File: config.mk
export PLATFORM = asap7
export DESIGN_NAME = qcl_breath_gen
export DESIGN_NICKNAME = d
export VERILOG_FILES = /design/src/rtl/qcl_breath_gen.sv
export SDC_FILE = /design/constraint.sdc
export NUM_CORES = 1
export LEC_CHECK = 0
export BUFFER_PORTS_ARGS = -buffer_cell BUFx4_ASAP7_75t_R
export CAP_MARGIN = 20
export CORE_MARGIN = 1.2
export CORE_UTILIZATION = 55
export CORNER = TC
export CTS_CLUSTER_SIZE = 20
export DETAILED_ROUTE_END_ITERATION = 12
export GPL_TIMING_DRIVEN = 0
export HOLD_SLACK_MARGIN = 8.0
export PLACE_DENSITY = 0.8
export RECOVER_POWER = 100
export SETUP_SLACK_MARGIN = 2.0
export SYNTH_ARGS = -nofsm -noshare
export SYNTH_HDL_FRONTEND = slang
export SYNTH_SLANG_ARGS = --single-unit
File: constraint.sdc
# times in ps, capacitances in fF
create_clock -name clk_i -period 640 [get_ports clk_i]
set_input_delay 64 -clock clk_i [delete_from_list [all_inputs] [get_ports clk_i]]
set_output_delay 64 -clock clk_i [all_outputs]
set_load 2 [all_outputs]
File: src/rtl/qcl_breath_gen.sv
// Multi-channel heartbeat / LED pattern generator: per-channel event counter with
// programmable period driving toggle, pulse or triangle-ramped PWM ("breathing") outputs.
module qcl_breath_gen #(
   parameter int unsigned channels_p       = 4,
   parameter int unsigned width_p          = 24,
   parameter int unsigned default_period_p = 32'd10_000_000,
   parameter logic [1:0]  default_mode_p   = 2'd1,
   localparam int unsigned ch_w_lp         = (channels_p > 1) ? $clog2(channels_p) : 1
) (
   input  logic                  clk_i,
   input  logic                  reset_i,
   input  logic [channels_p-1:0] en_i,
   input  logic                  cfg_v_i,
   input  logic [ch_w_lp-1:0]    cfg_ch_i,
   input  logic [1:0]            cfg_mode_i,
   input  logic [width_p-1:0]    cfg_period_i,
   output logic [channels_p-1:0] o,
   output logic [channels_p-1:0] tick_o
);

   localparam logic [1:0] mode_off_lp    = 2'd0;
   localparam logic [1:0] mode_toggle_lp = 2'd1;
   localparam logic [1:0] mode_pulse_lp  = 2'd2;
   localparam logic [1:0] mode_breath_lp = 2'd3;

   logic [width_p-1:0] p_q [channels_p];
   logic [width_p-1:0] p_n [channels_p];
   logic [width_p-1:0] c_q [channels_p];
   logic [width_p-1:0] c_n [channels_p];
   logic [1:0]         m_q [channels_p];
   logic [1:0]         m_n [channels_p];
   logic [7:0]         w_q [channels_p];
   logic [7:0]         w_n [channels_p];
   logic [7:0]         d_q [channels_p];
   logic [7:0]         d_n [channels_p];
   logic [channels_p-1:0] dir_q, dir_n;
   logic [channels_p-1:0] o_n, tick_n;

   logic cfg_in_range;
   assign cfg_in_range = 32'(cfg_ch_i) < channels_p;

   // Next-state for every channel; a config write beats any event on its channel
   always_comb begin
      logic       ev;
      logic       wrap;
      logic       hit;
      logic [7:0] w_nx;
      dir_n  = dir_q;
      o_n    = o;
      tick_n = '0;
      for (int unsigned i = 0; i < channels_p; i++) begin
         p_n[i] = p_q[i];
         m_n[i] = m_q[i];
         c_n[i] = c_q[i];
         w_n[i] = w_q[i];
         d_n[i] = d_q[i];
         ev     = en_i[i] && (m_q[i] != mode_off_lp);
         wrap   = ev && (c_q[i] == p_q[i]);
         hit    = cfg_v_i && cfg_in_range && (cfg_ch_i == ch_w_lp'(i));
         w_nx   = w_q[i] + 8'd1;

         if (hit) begin
            p_n[i]    = cfg_period_i;
            m_n[i]    = cfg_mode_i;
            c_n[i]    = '0;
            w_n[i]    = '0;
            d_n[i]    = '0;
            dir_n[i]  = 1'b0;
            o_n[i]    = 1'b0;
            tick_n[i] = 1'b0;
         end else if (m_q[i] == mode_off_lp) begin
            c_n[i]    = '0;
            w_n[i]    = '0;
            d_n[i]    = '0;
            dir_n[i]  = 1'b0;
            o_n[i]    = 1'b0;
         end else begin
            tick_n[i] = wrap;
            if (m_q[i] == mode_pulse_lp) begin
               o_n[i] = wrap;
            end
            if (ev) begin
               c_n[i] = wrap ? '0 : c_q[i] + width_p'(1);
               if (m_q[i] == mode_toggle_lp && wrap) begin
                  o_n[i] = ~o[i];
               end
               if (m_q[i] == mode_breath_lp) begin
                  w_n[i] = w_nx;
                  o_n[i] = w_nx < d_q[i];
                  // Triangle ramp reflects at both ends rather than saturating
                  if (wrap) begin
                     if (!dir_q[i]) begin
                        if (d_q[i] == 8'd255) begin
                           d_n[i]   = 8'd254;
                           dir_n[i] = 1'b1;
                        end else begin
                           d_n[i] = d_q[i] + 8'd1;
                        end
                     end else begin
                        if (d_q[i] == 8'd0) begin
                           d_n[i]   = 8'd1;
                           dir_n[i] = 1'b0;
                        end else begin
                           d_n[i] = d_q[i] - 8'd1;
                        end
                     end
                  end
               end
            end
         end
      end
   end

   // State and output registers
   always_ff @(posedge clk_i) begin
      if (reset_i) begin
         for (int unsigned i = 0; i < channels_p; i++) begin
            p_q[i] <= width_p'(default_period_p);
            m_q[i] <= default_mode_p;
            c_q[i] <= '0;
            w_q[i] <= '0;
            d_q[i] <= '0;
         end
         dir_q  <= '0;
         o      <= '0;
         tick_o <= '0;
      end else begin
         for (int unsigned i = 0; i < channels_p; i++) begin
            p_q[i] <= p_n[i];
            m_q[i] <= m_n[i];
            c_q[i] <= c_n[i];
            w_q[i] <= w_n[i];
            d_q[i] <= d_n[i];
         end
         dir_q  <= dir_n;
         o      <= o_n;
         tick_o <= tick_n;
      end
   end

endmodule
==> results.md, run 1 <==
* Status: finished clean
* Pin count of the biggest net entering global routing at 12
* Sw frac at 22.9%
* Clock Latency Late Sink at 98 ps
* Post-CTS sizing at 0
* DR vias/cell at 7.80
* Total wire length at 4280 um
* Capturing element type of the critical path: register
* Worst hold-check path type: in2reg
* Worst setup SP type: register
* Detail Placement HPWL at 3100 um
* Synth async-reset ratio at 0%
* Max-cap violation count at 0
* Vias in the first global route at 13900
* Total power at 0.00105 W
* Fraction of layout cells with a size suffix above 1 at 36.0%
* RSZ-0062 raised after global routing: no
* Psw at 0.000239 W
* RR Startpoint: c_q[0][0]$_SDFFE_PP0P_
* Most common cell after layout, fill and taps aside: DFFHQNx1
* Wirelength per Cell at 2.17 um
* Final cell count without fillers at 1970
* Max-slew headroom at 68.4%
* Area of the multi-input gates at 127 um2
* Leakage Power at 236 nW
* First-pass GRT wire length at 6770 um
* Clock tree buffer depth at 3
* Clock share of power at 40.6%
* # nets final at 1834
* DR DRC count at 0
* Clock sinks at 276
* FMAX at 1920 MHz
* Min Tclk post-route at 522 ps
* Overflow after GRT at 0
* Total track usage at 10.0%
* Initial Utilization at 55.9%
* Antenna cells at 0
* Critical path origin: c_q[0][0]$_SDFFE_PP0P_
* H-tree Lvls at 2
* Final ANT Viol Nets at 0
* Clock transition at the registers of the reported paths at 16 ps
* Critical Path Slowest Stage Cell: DFFHQNx1
* Setup CP Type: reg2reg
* Clock root buffer: BUFx4
* Leading area contributor after synthesis: DFFHQNx1
* Fin area at 238 um2
* Worst Skew at 7.37 ps
* Slew Viols, Final at 0
* # fillers at 1991
* Netlist Area Pre-Place at 220 um2
* Die H at 22.4 um
* CTS tree: done
* Primary FF master, synth: DFFHQNx1
* Core ar. at 393 um2
* # IOs at 43
* Power Density at 4390 nW/um2
* IO buf count at 42
* Worst EP arrival at 607 ps
* Flops & latches, synth at 276
* Full die area at 501 um2
* Mapped Cells at 1701
* Hold path start: en_i[1]
* Largest cells by area after synthesis: DFFHQNx1 (37%), NAND2x1 (8.1%), XOR2x2 (6.9%)
* Synth unique cells at 34
* Placed inst area at 228 um2
* Net Count, Synth at 1736
* Worst-path cell chain: OR3x1 > OR4x1 > OR5x1 > OR4x1 > OR4x1 > OR5x1 > OR5x1 > XOR2x2 > AND2x4
* Final hold viol count at 0
* Yosys warns at 1
* Die W at 22.4 um
* Comb power frac at 8.0%
* Initial drt markers at 506
* Avg Inst Size Synth at 0.129 um2
* Site Rows at 73
* Final setup fails at 0
* Synth top area share at 36.6%
* Synth-to-Final Area Change at 8.38%
* Finished Core Util at 60.6%
* Post-synthesis sequential area ratio at 36.6%
* Critical Path RT at 725 ps
* Num CTS Buffers at 36
* Placer Congestion at 0.572
* CTS Hold Bufs at 6
* Tcrit/Tclk final at 81.5%
* P_int at 0.000806 W
* CP peak stage delay at 70 ps
* Maximum fanout along the worst path at 6
* First drt pass iteration count at 4
* Total Neg Setup Slack at 0 ps
* Most frequent cells in the layout: DFFHQNx1 (276), NAND2x1 (204), BUFx2 (132)
* Post-CTS Setup Bufs at 0
* Sequential Area at 80.5 um2
* DR vias at 15400
* Flop pwr share at 51.4%
* Placed cells at 1889
* Worst-margin pin slew at 101 ps
* Peak VDD IR at 0.00168 V
## metal layers
metal  global-route usage [%]  wire, um
M2                       24.9      1690
M4                       2.15       438
M3                       19.9      2060
M7                          0         0
M5                       1.95        94
M6                          0         1
## cells by family (layout without fill, tap and decap cells)
logic type / after synthesis / after routing / share of synthesized area [%]
flops: 276 / 276 / 36.6
compound gates: 374 / 374 / 18.8
buf+inv: 216 / 339 / 5.68
xor+xnor: 139 / 139 / 10.1
simple gates: 690 / 690 / 28.4
fa+ha+maj: 6 / 6 / 0.358
## critical path: cells and delay by family (launching register included)
family	cells	cell delay, ps
flops	1	70
simple gates	8	400
xor+xnor	1	38
## state kept, by name (all words and copies together), names as in the netlist
signal,count
m_q,8
p_q,96
w_q,32
c_q,96
d_q,32
o,4
dir_q,4
tick_o,4
## cell usage after synthesis, types with 14 or more instances
cell type,number
AND2x2,44
AND3x1,120
AND4x1,14
AO21x1,112
AO221x1,16
AOI21x1,26
BUFx2,100
DFFHQNx1,276
INVx1,114
NAND2x1,204
NOR2x1,33
OA211x2,110
OA21x2,36
OAI21x1,38
OR2x2,93
OR3x1,109
OR4x1,43
OR5x1,20
XNOR2x2,45
XOR2x2,94
## metrics by stage
| stage | hold WS, ps | setup slack, ps |
|---|---|---|
| final | 19.7 | 118 |
| after global routing | 12.0 | 109 |
| after CTS | 8.29 | 123 |
| after detailed placement | 70.5 | 123 |
| after global placement | 70.7 | 125 |
| after floorplan | 66.6 | 149 |
## cell type report
| class | instances | area share, % |
|---|---|---|
| Multi-Input combinational cell | 1209 | 53.2 |
| Sequential cell | 276 | 33.8 |
| Clock buffer | 59 | 3.48 |
| Buffer | 102 | 3.14 |
| Timing Repair Buffer | 60 | 2.35 |
| Inverter | 114 | 2.09 |
| Tap cell | 146 | 1.79 |
| Clock inverter | 4 | 0.122 |
## path summary, 6_finish.rpt
| path | cells past startpoint | endpoint | slack [ps] |
|---|---|---|---|
| min | 4 | o[1]$_SDFF_PP0_ | 20 |
| max | 9 | c_q[0][23]$_SDFFE_PP0P_ | 118 |
| min reg2reg | 2 | c_q[3][18]$_SDFFE_PP0P_ | 71 |
| max reg2reg | 9 | c_q[0][23]$_SDFFE_PP0P_ | 118 |
## power groups by stage
stage,sequential (W),clock [W],combinational [W]
2_1_floorplan,0.000552,0,0.0000623
3_3_place_gp,0.000553,0,0.0000803
6_report,0.000537,0.000425,0.0000834
5_1_grt,0.000537,0.000447,0.0000868
4_1_cts,0.000538,0.000428,0.0000820
3_5_place_dp,0.000553,0,0.0000810
No activity file was read; power rests on OpenSTA's default activity.
==> run 2: changes to the inputs <==
- ABC_AREA: unset -> 1
- clock period: 640 -> 533 ps (I/O delays scaled with it)
==> run 2 against run 1 <==
- total power increased by 25%
- wire length increased by 22%
- core utilization decreased by 1.1 points
- cell count increased by 22%
- combinational power increased by 88%
- worst setup slack got worse by 12 ps
- die area increased by 15%
- critical path depth increased by 1
- area after synthesis increased by 17%
- critical endpoint is now d_q[0][0]$_SDFFE_PP0P_
- largest cell class unchanged
==> results.md, run 2 <==
* Comb power frac at 12.0%
* Synth-to-Final Area Change at 6.29%
* Total wire length at 5230 um
* Final ANT Viol Nets at 0
* Die W at 24.1 um
* DR vias at 18100
* WL M3 at 2610 um
* Final hold viol count at 0
* Peak VDD IR at 0.00500 V
* Final setup fails at 0
* Vias in the first global route at 16700
* Detail Placement HPWL at 4140 um
* Pin count of the biggest net entering global routing at 21
* Hold path start: en_i[2]
* Largest cells by area after synthesis: DFFHQNx1 (31%), NOR2x1 (7.4%), NAND2x1 (6.8%)
* Synth async-reset ratio at 0%
* Largest regs: c_q x96, p_q x96
* Initial drt markers at 374
* CP peak stage delay at 73 ps
* Clock root buffer: BUFx8
* Routed length on M2 at 2020 um
* M4 routed wirelength at 499 um
* Critical Path Slowest Stage Cell: DFFHQNx1
* Reg2reg end: d_q[0][0]$_SDFFE_PP0P_
* Total Neg Setup Slack at 0 ps
* Synthesized-area fraction occupied by adder cells at 0.102%
* Mapped Cells at 2161
* Max-slew headroom at 66.4%
* Placed cells at 2361
* H-tree Lvls at 1
* Post-CTS Setup Bufs at 0
* Worst-margin pin slew at 107 ps
* Leading area contributor after synthesis: DFFHQNx1
* Wirelength per Cell at 2.18 um
* Post-synthesis sequential area ratio at 31.2%
* Power Density at 4770 nW/um2
* Leakage Power at 258 nW
* RR Startpoint: m_q[0][1]$_SDFFE_PP0P_
* First drt pass iteration count at 4
* RSZ-0062 raised after global routing: no
* Initial Utilization at 56.0%
* P_int at 0.000984 W
* Num CTS Buffers at 18
* Worst hold-check path type: in2reg
* Hold depth at 3
* Maximum fanout along the worst path at 10
* Worst EP arrival at 503 ps
* # IOs at 43
* Site Rows at 79
* Flops & latches, synth at 276
* Synth top area share at 31.2%
* Primary FF master, synth: DFFHQNx1
* Worst Skew at 10.8 ps
* Most common cell in the netlist: INVx1
* Clock tree buffer depth at 3
* DR vias/cell at 7.53
* Core ar. at 461 um2
* IO buf count at 42
* Full die area at 579 um2
* Worst setup SP type: register
* Max-cap violation count at 0
* Compound-gate portion of the synthesized area at 22.8%
* Simple-Gate Fraction of Synth Area at 29.5%
* Antenna cells at 0
* Worst-case reg-to-reg path depth at 10
* FMAX at 2340 MHz
* Setup CP Type: reg2reg
* Netlist Area Pre-Place at 258 um2
* Most frequent cells in the layout: INVx1 (327), DFFHQNx1 (276), NOR2x1 (225)
* Slew Viols, Final at 0
* Clock share of power at 38.0%
* Sw frac at 24.7%
* Placer Congestion at 0.599
* Yosys warns at 1
* Tcrit/Tclk final at 80.1%
* Capturing element type of the critical path: register
* First-pass GRT wire length at 8270 um
* DR DRC count at 0
* Synth unique cells at 40
* Critical Path RT at 609 ps
* Synth cell count leaders: INVx1 (318), DFFHQNx1 (276), NOR2x1 (219), NAND2x1 (200), AO21x1 (165)
* # nets final at 2272
* Flop pwr share at 49.9%
* Psw at 0.000323 W
* Status: finished clean
* Worst reg-to-reg setup slack at 106 ps
* CTS tree: done
* Avg Inst Size Synth at 0.119 um2
* Min Tclk post-route at 427 ps
* Die H at 24.1 um
* Clock sinks at 276
* Final cell count without fillers at 2404
* Hold Path Sink: w_q[2][0]$_SDFFE_PP0P_
* Xor and xnor area share after synthesis at 8.77%
* Largest family of logic cells by synthesized area: simple AND/OR/NAND/NOR gates
* Net Count, Synth at 2196
* Top Metal Used: M5
* Clock Latency Late Sink at 91 ps
* Total track usage at 10.6%
* Critical path origin: m_q[0][1]$_SDFFE_PP0P_
* Fraction of layout cells with a size suffix above 1 at 23.0%
* Most common cell after layout, fill and taps aside: INVx1
* Clock transition at the registers of the reported paths at 17 ps
* Worst-path cell chain: INVx1 > OAI21x1 > NOR3x1 > NAND2x1 > NOR2x1 > AND2x2 > NAND2x1 > INVx1 > AO21x1 > AOI21x1
* Overflow after GRT at 0
## run 2: area by class of cell
cell class                 count  area (um2)
multi-input combinational   1486         157
tap                          158        4.61
sequential                   276        80.5
clock buffer                  28        7.12
timing repair buffer          56        5.31
clock inverter                 1      0.0729
inverter                     330        14.5
fill                        2377         187
buffer                        69        5.06
## run 2: repair_timing
| action | in CTS | in global routing |
|---|---|---|
| endpoints found under the hold margin | 25 | 0 |
| gates resized for setup | 0 | 0 |
| hold buffers | 14 | 0 |
## run 2: how the worst max path moves through the flow
| stage | end | slack (ps) | cells after the start |
|---|---|---|---|
| floorplan | d_q[0][0]$_SDFFE_PP0P_ | 207 | 10 |
| global placement | d_q[0][0]$_SDFFE_PP0P_ | 172 | 10 |
| detailed placement | d_q[0][0]$_SDFFE_PP0P_ | 168 | 10 |
| CTS | d_q[0][0]$_SDFFE_PP0P_ | 173 | 10 |
| global route | d_q[0][0]$_SDFFE_PP0P_ | 95 | 10 |
| finish | d_q[0][0]$_SDFFE_PP0P_ | 106 | 10 |
## run 2: per-stage QoR
stage               hold slack [ps]  util [%]  total power [W]  setup slack (ps)  instance area (um2)
floorplan                      53.3         -         0.000797               207                  258
global placement               56.0      57.9         0.000826               172                  267
detailed placement             55.6      57.9         0.000828               168                  267
CTS                            9.29      59.7          0.00131               173                  275
global route                   8.11      59.5          0.00133              94.9                  274
finish                         12.6      59.5          0.00131               106                  274
## run 2: power groups by stage
stage          Sequential [W]  Clock [W]  Combinational [W]
2_1_floorplan        0.000669          0           0.000128
3_3_place_gp         0.000672          0           0.000154
3_5_place_dp         0.000673          0           0.000156
4_1_cts              0.000654   0.000499           0.000158
5_1_grt              0.000653   0.000516           0.000164
6_report             0.000653   0.000497           0.000157
## run 2: worst max-delay path, delay by kind of cell, from the launching register on
kind | cells | cell delay (ps)
AND/OR/NAND/NOR | 5 | 146
AO/OA/AOI/OAI | 3 | 105
buffers and inverters | 2 | 83
flip-flops | 1 | 73
## run 2: cell families (layout without fill, tap and decap cells)
| kind of cell | Yosys count | count (layout) |
|---|---|---|
| adder cells (fa/ha/maj) | 2 | 2 |
| AND/OR/NAND/NOR | 797 | 797 |
| XOR/XNOR | 141 | 141 |
| buffers and inverters | 399 | 484 |
| flip-flops | 276 | 276 |
| AO/OA/AOI/OAI | 546 | 546 |
## run 2: metal layers
metal,track usage [%],vias up
M2,26.0,9846
M1,-,7222
M7,0,-
M3,22.3,951
M6,0,0
M5,1.35,0
M4,1.60,75
==> run 3: changes to the inputs <==
- PLACE_DENSITY: 0.8 -> 0.82
- clock period: 533 -> 380 ps (I/O delays scaled with it)
==> run 3 against run 2 <==
- critical path depth did not move
- global-route usage rose by 0.11 points
- worst setup slack got worse by 92 ps
- fmax rose by 17%
- final area rose by 1.0%
- core utilization rose by 0.60 points
- total power rose by 40%
- combinational power rose by 45%
- largest cell class unchanged
- via count rose by 0.48%
- non-clock buffer count rose by 28
- cell count rose by 1.1%
- largest power group unchanged
==> results.md, run 3 (same netlist as run 2, synthesis figures left out) <==
* Final ANT Viol Nets at 0
* Max-slew headroom at 71.8%
* Site Rows at 79
* Clock share of power at 37.8%
* Most common cell after layout, fill and taps aside: INVx1
* Pin count of the biggest net entering global routing at 21
* Overflow after GRT at 0
* Slew Viols, Final at 0
* Synth-to-Final Area Change at 7.36%
* Final setup fails at 0
* Psw at 0.000463 W
* Clock Latency Late Sink at 92 ps
* WL M3 at 2660 um
* RR Startpoint: c_q[2][0]$_SDFFE_PP0P_
* Worst-margin pin slew at 90.3 ps
* Initial drt markers at 436
* Tcrit/Tclk final at 96.2%
* Crit path max-delay family: simple AND/OR/NAND/NOR gates
* Status: finished clean
* Clock transition at the registers of the reported paths at 17 ps
* CP dominant cell by count: NAND2x1
* Post-CTS Setup Bufs at 0
* First drt pass iteration count at 4
* Critical path origin: c_q[2][0]$_SDFFE_PP0P_
* Comb power frac at 12.3%
* Routed length on M2 at 1930 um
* # fillers at 2296
* Detail Placement HPWL at 4090 um
* H-tree Lvls at 1
* Peak VDD IR at 0.00370 V
* DR vias/cell at 7.48
* Critical Path RT at 456 ps
* Total track usage at 10.7%
* RSZ-0062 raised after global routing: no
* IO buf count at 42
* Worst Skew at 9.74 ps
* Leakage Power at 261 nW
* # nets final at 2300
* First-pass GRT wire length at 8320 um
* Max-cap violation count at 0
* Worst setup SP type: register
* Reg2reg end: c_q[2][12]$_SDFFE_PP0P_
* Total wire length at 5240 um
* FMAX at 2740 MHz
* Power Density at 6630 nW/um2
* Vias in the first global route at 16800
* Worst reg-to-reg setup slack at 14 ps
* Clock tree buffer depth at 3
* Die H at 24.1 um
* Total power at 0.00184 W
* Antenna cells at 0
* Maximum fanout along the worst path at 5
* Initial Utilization at 56.0%
* Hold depth at 4
* DR vias at 18200
* Placer Congestion at 0.604
* Fraction of layout cells with a size suffix above 1 at 24.5%
* M4 routed wirelength at 542 um
* Die W at 24.1 um
* # IOs at 43
* DR DRC count at 0
* Full die area at 579 um2
* P_int at 0.00137 W
* Crit path buf inv count at 1
* Hold Path Sink: p_q[3][21]$_SDFFE_PP0P_
* Min Tclk post-route at 366 ps
* Clock root buffer: BUFx8
* Worst-path cell chain: INVx1 > AND3x2 > NAND2x1 > OR3x1 > NOR2x1 > NAND2x1 > NOR2x2 > NAND2x1 > AO21x1 > NOR2x1
* Worst hold-check path type: in2reg
* CTS tree: done
* Clock sinks at 276
* Core ar. at 461 um2
* Worst EP arrival at 442 ps
* Hold path start: cfg_period_i[21]
* Total Neg Setup Slack at 0 ps
* CP peak stage delay at 72 ps
* Worst-case reg-to-reg path depth at 10
* Sw frac at 25.2%
* Num CTS Buffers at 18
* Capturing element type of the critical path: register
* Flop pwr share at 49.9%
* Wirelength per Cell at 2.15 um
* Most frequent cells in the layout: INVx1 (321), DFFHQNx1 (276), NOR2x1 (221)
* Largest regs: c_q x96, p_q x96
* Setup CP Type: reg2reg
* Final hold viol count at 0
* Critical Path Slowest Stage Cell: DFFHQNx1
run 3: worst reg2reg max path: cells and delay by family (launching register included):
kind                   cells  stage delay, ps
and+or+nand+nor            8             214
DFF                        1              72
buffers and inverters      1              35
AOI/OAI and AO/OA          1              30
run 3: power by group through the flow:
stage | sequential, W | clock, W | combinational (W)
5_1_grt | 0.000915 | 0.000723 | 0.000236
4_1_cts | 0.000917 | 0.000698 | 0.000226
3_5_place_dp | 0.000943 | 0 | 0.000217
3_3_place_gp | 0.000943 | 0 | 0.000215
2_1_floorplan | 0.000939 | 0 | 0.000179
6_report | 0.000916 | 0.000694 | 0.000227
run 3: what timing repair did:
action / 4_1_cts / 5_1_grt
setup endpoints to repair: 0 / 1
hold endpoints to repair: 87 / 0
hold buffers: 42 / 0
gates resized for setup: 0 / 1
run 3: worst max path at each step:
stage	slack, ps	depth (start not counted)	endpoint
floorplan	54	10	d_q[0][0]$_SDFFE_PP0P_
global placement	21	11	c_q[1][22]$_SDFFE_PP0P_
detailed placement	19	11	c_q[1][22]$_SDFFE_PP0P_
CTS	19	10	d_q[3][5]$_SDFFE_PP0P_
global route	3	12	d_q[1][1]$_SDFFE_PP0P_
finish	14	10	c_q[2][12]$_SDFFE_PP0P_
run 3: area by class of cell:
class | instances | area, um2 | area share [%]
buffer | 69 | 5.16 | 1.86
sequential | 276 | 80.5 | 29.1
timing repair buffer | 84 | 7.32 | 2.64
clock inverter | 2 | 0.452 | 0.163
clock buffer | 25 | 6.78 | 2.45
multi-input combinational | 1486 | 157 | 56.9
inverter | 330 | 14.6 | 5.28
tap | 158 | 4.61 | 1.66
run 3: through the flow:
step                      setup slack, ps  utilization, %  std cells  area (um2)  hold slack [ps]
final                                14.4            60.1       2430         277             13.1
after global routing                 2.80            60.1       2430         277             8.79
after CTS                            19.3            60.1       2430         277             8.42
after detailed placement             19.0            57.9       2361         267             56.8
after global placement               21.0            57.9       2361         267             56.5
after floorplan                      54.4               -       2161         258             48.8
run 3: layer usage:
layer  global-route usage, %  vias to the layer above  share of wire (%)
M6                         0                        0                  0
M3                      23.0                      939                 51
M2                      24.9                     9880                 37
M4                      2.14                       85                 10
M5                      1.64                        0                1.9
M1                         -                     7276                  -
M7                         0                        -                  0
